$ cat src/rtl/serial_subtractor.sv
// Bit-serial LSB-first subtractor: diff = a - b computed one bit per clock through
// a half-subtractor cell and a registered borrow, with valid/ready on both sides.
module serial_subtractor #(
    parameter int unsigned WIDTH = 8
) (
    input  logic             clk_in,
    input  logic             rst_n_in,
    input  logic             valid_in,
    output logic             ready_out,
    input  logic [WIDTH-1:0] a_in,
    input  logic [WIDTH-1:0] b_in,
    output logic             valid_out,
    input  logic             ready_in,
    output logic [WIDTH-1:0] diff_out,
    output logic             borrow_out,
    output logic             busy_out
);

    localparam int unsigned CNT_W = $clog2(WIDTH + 1);

    localparam logic [1:0] S_IDLE = 2'd0;
    localparam logic [1:0] S_RUN  = 2'd1;
    localparam logic [1:0] S_DONE = 2'd2;

    localparam logic [CNT_W-1:0] LAST_BIT = CNT_W'(WIDTH - 1);

    logic [1:0]       state_q,  state_d;
    logic [WIDTH-1:0] a_q,      a_d;
    logic [WIDTH-1:0] b_q,      b_d;
    logic [WIDTH-1:0] res_q,    res_d;
    logic             br_q,     br_d;
    logic [CNT_W-1:0] cnt_q,    cnt_d;
    logic [WIDTH-1:0] diff_q,   diff_d;
    logic             borrow_q, borrow_d;
    logic             ready_q,  ready_d;
    logic             valid_q,  valid_d;
    logic             busy_q,   busy_d;

    logic hs_diff;
    logic hs_borrow;
    logic diff_bit;
    logic br_next;

    // Half-subtractor on the current LSBs, then fold in the registered borrow
    always_comb begin
        hs_diff   = a_q[0] ^ b_q[0];
        hs_borrow = ~a_q[0] & b_q[0];
        diff_bit  = hs_diff ^ br_q;
        br_next   = hs_borrow | (~hs_diff & br_q);
    end

    always_comb begin
        state_d  = state_q;
        a_d      = a_q;
        b_d      = b_q;
        res_d    = res_q;
        br_d     = br_q;
        cnt_d    = cnt_q;
        diff_d   = diff_q;
        borrow_d = borrow_q;

        case (state_q)
            S_IDLE: begin
                if (valid_in && ready_q) begin
                    a_d     = a_in;
                    b_d     = b_in;
                    br_d    = 1'b0;
                    cnt_d   = '0;
                    state_d = S_RUN;
                end
            end
            S_RUN: begin
                a_d   = a_q >> 1;
                b_d   = b_q >> 1;
                res_d = (res_q >> 1) | (WIDTH'(diff_bit) << (WIDTH - 1));
                br_d  = br_next;
                cnt_d = cnt_q + CNT_W'(1);
                if (cnt_q == LAST_BIT) begin
                    diff_d   = res_d;
                    borrow_d = br_next;
                    state_d  = S_DONE;
                end
            end
            S_DONE: begin
                if (valid_q && ready_in) begin
                    state_d = S_IDLE;
                end
            end
            default: begin
                state_d = S_IDLE;
            end
        endcase

        // Handshake flags track the upcoming state so they are registered, not decoded
        ready_d = (state_d == S_IDLE);
        valid_d = (state_d == S_DONE);
        busy_d  = (state_d == S_RUN);
    end

    always_ff @(posedge clk_in or negedge rst_n_in) begin
        if (!rst_n_in) begin
            state_q  <= S_IDLE;
            a_q      <= '0;
            b_q      <= '0;
            res_q    <= '0;
            br_q     <= 1'b0;
            cnt_q    <= '0;
            diff_q   <= '0;
            borrow_q <= 1'b0;
            ready_q  <= 1'b1;
            valid_q  <= 1'b0;
            busy_q   <= 1'b0;
        end else begin
            state_q  <= state_d;
            a_q      <= a_d;
            b_q      <= b_d;
            res_q    <= res_d;
            br_q     <= br_d;
            cnt_q    <= cnt_d;
            diff_q   <= diff_d;
            borrow_q <= borrow_d;
            ready_q  <= ready_d;
            valid_q  <= valid_d;
            busy_q   <= busy_d;
        end
    end

    assign ready_out  = ready_q;
    assign valid_out  = valid_q;
    assign busy_out   = busy_q;
    assign diff_out   = diff_q;
    assign borrow_out = borrow_q;

endmodule

$ cat config.mk
export PLATFORM = asap7
export DESIGN_NAME = serial_subtractor
export DESIGN_NICKNAME = d
export VERILOG_FILES = /design/src/rtl/serial_subtractor.sv
export SDC_FILE = /design/constraint.sdc
export NUM_CORES = 1
export LEC_CHECK = 0
export BUFFER_PORTS_ARGS = -buffer_cell BUFx2_ASAP7_75t_R
export CORE_MARGIN = 1
export CORE_UTILIZATION = 62
export CORNER = WC
export DETAILED_ROUTE_END_ITERATION = 7
export GPL_TIMING_DRIVEN = 0
export PLACE_DENSITY = 0.92
export RECOVER_POWER = 25
export SETUP_SLACK_MARGIN = 30.0
export SYNTH_ARGS = -nofsm -noshare
export SYNTH_HDL_FRONTEND = slang
export SYNTH_SLANG_ARGS = --single-unit
$ cat constraint.sdc
# times in ps, capacitances in fF
create_clock -name clk_in -period 745 [get_ports clk_in]
set_clock_uncertainty 5 [all_clocks]
set_input_delay 186.25 -clock clk_in [delete_from_list [all_inputs] [get_ports clk_in]]
set_output_delay 186.25 -clock clk_in [all_outputs]
set_load 0.5 [all_outputs]
==> summary.md, run 1 <==
| Metric | Value |
|---|---|
| Outcome | completed |
| Clock sinks | 40 |
| Unrepaired setup endpoints after global routing | false |
| Die height | 9.25 um |
| Crit path max-delay family | buffers and inverters |
| CP max-delay cell | DFFASRHQNx1 |
| Area Overhead vs Synth | 18.9% |
| First-pass GRT wire length | 951 um |
| Synthesized area | 32.6 um^2 |
| CTS tree | built |
| CP Capture Type | output pin |
| Ys Warns | 1 |
| # nets final | 315 |
| Worst EP arrival | 364 ps |
| Yosys cell types | 33 |
| FMAX | 1.80 GHz |
| Syn avg cell area | around 0.15 um^2 |
| Worst Max-Slew Pin Slew | 265 ps |
| Final worst-path cycle share | 0.746 |
| Final setup TNS | 0 ps |
| DRT Pass-1 Iters | 4 |
| Required time of the critical path | between 500 and 600 ps |
| Cell count after synthesis | around 220 |
| Dpl cell area | 38.1 um^2 |
| List of most frequent post-synthesis cells | DFFASRHQNx1 (40), INVx1 (31), BUFx3 (17) |
| Cells resized by post-CTS repair | 0 |
| Top post-synthesis cells by area | DFFASRHQNx1 (47%), AND5x1 (5.0%), AOI21x1 (5.0%), BUFx3 (4.6%), AO221x1 (4.5%) |
| Count leader, synth | DFFASRHQNx1 |
| Largest net degree at the start of global routing | 41 |
| Final setup vio count | 0 |
| Crit Path Max Fanout | 10 |
| # diodes | 0 |
| CP Cell Sequence | INVx2 > BUFx4f > BUFx3 > BUFx2 |
| Worst hold-check path type | register to register |
| DRC | 0 |
| Leakage | 345 nW |
| Initial core utilization | 0.646 |
| Placeable core area | 50.4 um^2 |
| Power per standard cell area | 6550 nW/um^2 |
| M3 Wirelength | 297 um |
| Design Area, Final | 38.8 um^2 |
| Main synth FF type | DFFASRHQNx1 |
| Final Max Slew Viols | 0 |
| DR iter-0 viols | 59 |
| # port buffers | 31 |
| Max-cap violation count | 0 |
| WL per Instance | 1.65 um |
| Top cell type by total area after synthesis | DFFASRHQNx1 |
| Vias | 2364 |
| Worst Setup Path Type | register to output pin |
| Post-synth top area share | 0.465 |
| WL M2 | 185 um |
| Post-CTS setup buffer count | 0 |
| Max-Slew Margin vs Limit | 0.171 |
| Row count | 26 |
| Crit start category | register |
| Later-pin clock latency in the skew report | 79 ps |
| Hold-fix buffers at CTS | 0 |
| Die X | a little over 9 um |
| Die area | ~86 um^2 |
| Asr flop ratio synth | 1.00 |
| CTS Buf Count | 5 |
| M4 wire len | between 60 and 70 um |
| Min Tclk post-route | between 500 and 600 ps |
| GRT Overall Usage | 0.0852 |
| Routed Antenna Nets | 0 |
| CP bufs+invs | 4 |
| Global placement routability congestion | about 0.53 |
| Htree depth | 2 |
| Crit-path max cell delay | between 100 and 150 ps |
| Synth Register Bits | 40 |
| Vias in the first global route | 2140 |
| I/O Pins | 32 |
| DP HPWL | 422 um |
| Pwr Total | 0.254 mW |
| Worst vdd ir | 1.54 mV |
| CTS clk-pin slew, worst paths | 53 ps |
| Root cell of the clock tree | BUFx2 |
| Via/cell ratio | between 6 and 7 |
| Seq/Total Area, Yosys | 0.465 |
| Worst hold margin | 76.9 ps |
| Total grt overflow | 0 |
| Clock Path Buffers | 2 |
| Share of post-route cells with drive strength above 1 | 0.332 |
| Total routed wirelength | 573 um |
| Endpoints failing hold | 0 |
through the flow:
step           setup slack, ps  instances  utilization
2_1_floorplan              342        256            -
3_3_place_gp               291        339        0.755
3_5_place_dp               289        339        0.755
4_1_cts                    191        347        0.769
5_1_grt                    173        347        0.769
6_report                   189        347        0.769
cell families (layout without fill, tap and decap cells):
family                     Yosys count  after routing  share of synthesized area
AOI/OAI and AO/OA                   55             55                      0.216
xor gates and xnor gates             1              1                    0.00492
adders and majority gates            1              1                    0.00626
buffers and inverters               67            106                      0.138
DFF                                 40             40                      0.465
other                                1             40                    0.00134
and+or+nand+nor                     52             52                      0.168
cell usage in the layout (no fill, tap or decap), drive strengths merged, types with 5 or more instances in the layout:
cell type / Yosys / final
INV: 35 / 35
TIEHI: 1 / 40
BUF: 32 / 71
AOI221: 5 / 5
DFFASRHQN: 40 / 40
OR5: 10 / 10
OR3: 6 / 6
AND5: 14 / 14
OA211: 10 / 10
AO221: 10 / 10
AND3: 9 / 9
AOI21: 14 / 14
OA21: 7 / 7
routing by layer:
metal	global-route usage	share of wire
M5	0.0306	0.038
M2	0.192	0.32
M3	0.170	0.52
M4	0.0264	0.12
M6	0	0
M7	0	0
worst paths after layout:
| check | cells after the start | to | startpoint | slack [ps] |
|---|---|---|---|---|
| setup reg to reg | 5 | b_q[6] | state_q[1] | 349 |
| hold / removal | 1 | res_q[1] | res_q[1] | 77 |
| hold reg to reg | 1 | res_q[1] | res_q[1] | 77 |
| max in group asynchronous | 1 | ready_out | rst_n_in | 477 |
| setup / recovery | 4 | valid_out | state_q[1] | 189 |
| min in group asynchronous | 1 | a_q[5] | rst_n_in | 145 |
flip-flops by register name, summed over array words and instances, names as in the netlist:
signal	count
b_q	8
ready_out	1
borrow_out	1
a_q	8
cnt_q	4
state_q	2
br_q	1
res_q	7
diff_out	8
power breakdown:
part / internal, mW / switching, mW / leakage, nW / total [mW]
Clock: 0.0109 / 0.0150 / 9.90 / 0.0259
Combinational: 0.0676 / 0.0600 / 236 / 0.128
Sequential: 0.0843 / 0.0156 / 98.3 / 0.100
Total: 0.163 / 0.0905 / 345 / 0.254
area by class of cell:
type | instances | area, um^2
buffer | 32 | 2.92
clock buffer | 8 | 0.685
fill | 261 | 11.7
inverter | 35 | 1.59
multi-input combinational | 109 | 12.9
sequential | 40 | 15.2
tap | 52 | 1.52
tie | 40 | 1.75
timing repair buffer | 31 | 2.26
Power figures use the tool's default switching activity.
==> run 2: changes to the inputs <==
Settings changed: CORE_UTILIZATION 62 to 58, PLACE_DENSITY 0.92 to 0.87.
Clock period 745 ps to 530 ps, I/O delays scaled along.
==> summary.md, run 2 (same netlist as run 1, synthesis figures left out) <==
| Metric | Value |
|---|---|
| # nets final | about 320 |
| Commonest non-fill, non-tap cell in the layout | BUFx2 |
| Die height | 9.50 um |
| Finished Layout Cells | 351 |
| CP max-delay cell | DFFASRHQNx1 |
| Critical Path Source | state_q[1] |
| Vias | 2411 |
| Row count | 27 |
| FMAX | 2.07 GHz |
| Hold-fix buffers at CTS | 0 |
| CTS tree | built |
| # port buffers | 31 |
| Routed Antenna Nets | 0 |
| Clock sinks | 40 |
| Crit Path Max Fanout | 10 |
| Worst Max-Slew Pin Slew | roughly 270 ps |
| P_sw | roughly 0.13 mW |
| Outcome | completed |
| R2r setup slk | 116 ps |
| Worst hold endpoint | state_q[1] |
| Die X | 9.50 um |
| Final worst-path cycle share | 0.911 |
| Via/cell ratio | between 6 and 7 |
| Area Overhead vs Synth | 19.9% |
| Clock Path Buffers | 2 |
| CTS Buf Count | 5 |
| Final Max Slew Viols | 0 |
| Die area | 90.2 um^2 |
| Combinational share of power | 0.503 |
| Crit-path max cell delay | 110 ps |
| Share of post-route cells with drive strength above 1 | 0.337 |
| Global placement routability congestion | 0.512 |
| Flop pwr share | 0.387 |
| Max-cap violation count | 0 |
| Total routed wirelength | about 600 um |
| CP Cell Sequence | INVx2 > BUFx4f > BUFx3 > BUFx2 |
| Initial core utilization | 0.600 |
| Number of cells after detailed placement | roughly 340 |
| Worst Setup Path Type | register to output pin |
| M4 Usage GRT | 0.0234 |
| Htree depth | 2 |
| Hold Crit Depth | 3 |
| Pint | ~0.23 mW |
| WL per Instance | 1.72 um |
| Total grt overflow | 0 |
| Hold Path Origin | ready_in |
| Placeable core area | around 54 um^2 |
| Final setup vio count | 0 |
| Most frequent cells in the layout | BUFx2 (47), DFFASRHQNx1 (40), TIEHIx1 (40), INVx1 (31), BUFx3 (18) |
| First-pass GRT wire length | between 1000 and 1500 um |
| GRT Max-Usage Layer | M2 |
| Sw Ratio | 0.356 |
| Worst EP arrival | 345 ps |
| Min Tclk post-route | 483 ps |
| M2 Usage GRT | 0.195 |
| Pwr Total | 0.362 mW |
| Unrepaired setup endpoints after global routing | false |
| Largest net degree at the start of global routing | 41 |
| WP depth | 4 |
| DP HPWL | around 440 um |
| CP bufs+invs | 4 |
| Worst hold-check path type | input pin to register |
| DRT Pass-1 Iters | 6 |
| Crit start category | register |
| M3 GRT Util | 0.190 |
| Root cell of the clock tree | BUFx2 |
| Final setup TNS | 0 ps |
| Endpoints failing hold | 0 |
| # diodes | 0 |
| I/O Pins | 32 |
| Worst R2R End | b_q[6] |
| DRC | 0 |
| Vias in the first global route | 2237 |
| Max-Slew Margin vs Limit | 0.160 |
| Reg2Reg Depth | 6 |
| GRT Overall Usage | 0.0904 |
| CP Capture Type | output pin |
| Later-pin clock latency in the skew report | slightly below 80 ps |
| Required time of the critical path | 393 ps |
| Worst r2r src | state_q[1] |
| DR iter-0 viols | 70 |
| Crit path max-delay family | buffers and inverters |
| Worst vdd ir | between 2 and 2.5 mV |
| Power per standard cell area | 9270 nW/um^2 |
| CTS clk-pin slew, worst paths | 56 ps |
| Clock Power Share | 0.111 |
| Leakage | ~350 nW |
==> run 2: worst max path at each step <==
stage	end
floorplan	b_q[6]
global placement	valid_out
detailed placement	b_q[6]
CTS	busy_out
global route	valid_out
finish	valid_out
==> run 2: stage by stage <==
step	worst slack, ps	utilization	hold WS [ps]	cell area, um^2
after detailed placement	129	0.702	80.2	38.1
after global placement	129	0.702	77.5	38.1
after CTS	31.7	0.718	73.8	39.0
final	47.2	0.719	76.4	39.1
after global routing	30.9	0.719	70.4	39.1
after floorplan	175	-	74.5	34.3
==> run 2: final cells by class <==
type | count | area [um^2]
fillers | 294 | 15.3
flip-flops and latches | 40 | 15.2
multi-input cells | 109 | 12.9
plain buffers | 32 | 2.93
repair buffers | 33 | 2.41
tie cells | 40 | 1.75
inverters | 35 | 1.59
well taps | 54 | 1.57
clock buffers | 7 | 0.714
clock inverters | 1 | 0.0729
==> run 2: worst reg2reg max path, stage by stage (launching register included) <==
cell and delay [ps]:
DFFASRHQNx1 110, BUFx2 44, BUFx6f 32, NAND2x1 55
BUFx3 66, OA211x2 49, BUFx3 24
==> run 2: metal layers <==
layer	vias up	wire, um
M1	896	-
M2	1283	187
M3	207	319
M4	25	75
M5	0	20
M6	0	0
M7	-	0
==> run 2: repair_timing <==
item	in CTS	in global routing
setup buffers	1	1
endpoints found under the hold margin	0	0
gates resized for setup	0	1
endpoints found under the setup margin	1	1
==> run 2: power by group through the flow <==
stage                     logic, mW  clock network, mW  registers [mW]
after global routing          0.192             0.0428           0.142
after CTS                     0.181             0.0405           0.140
after floorplan               0.151                  0           0.139
after global placement        0.177                  0           0.142
after detailed placement      0.179                  0           0.143
final                         0.182             0.0401           0.140
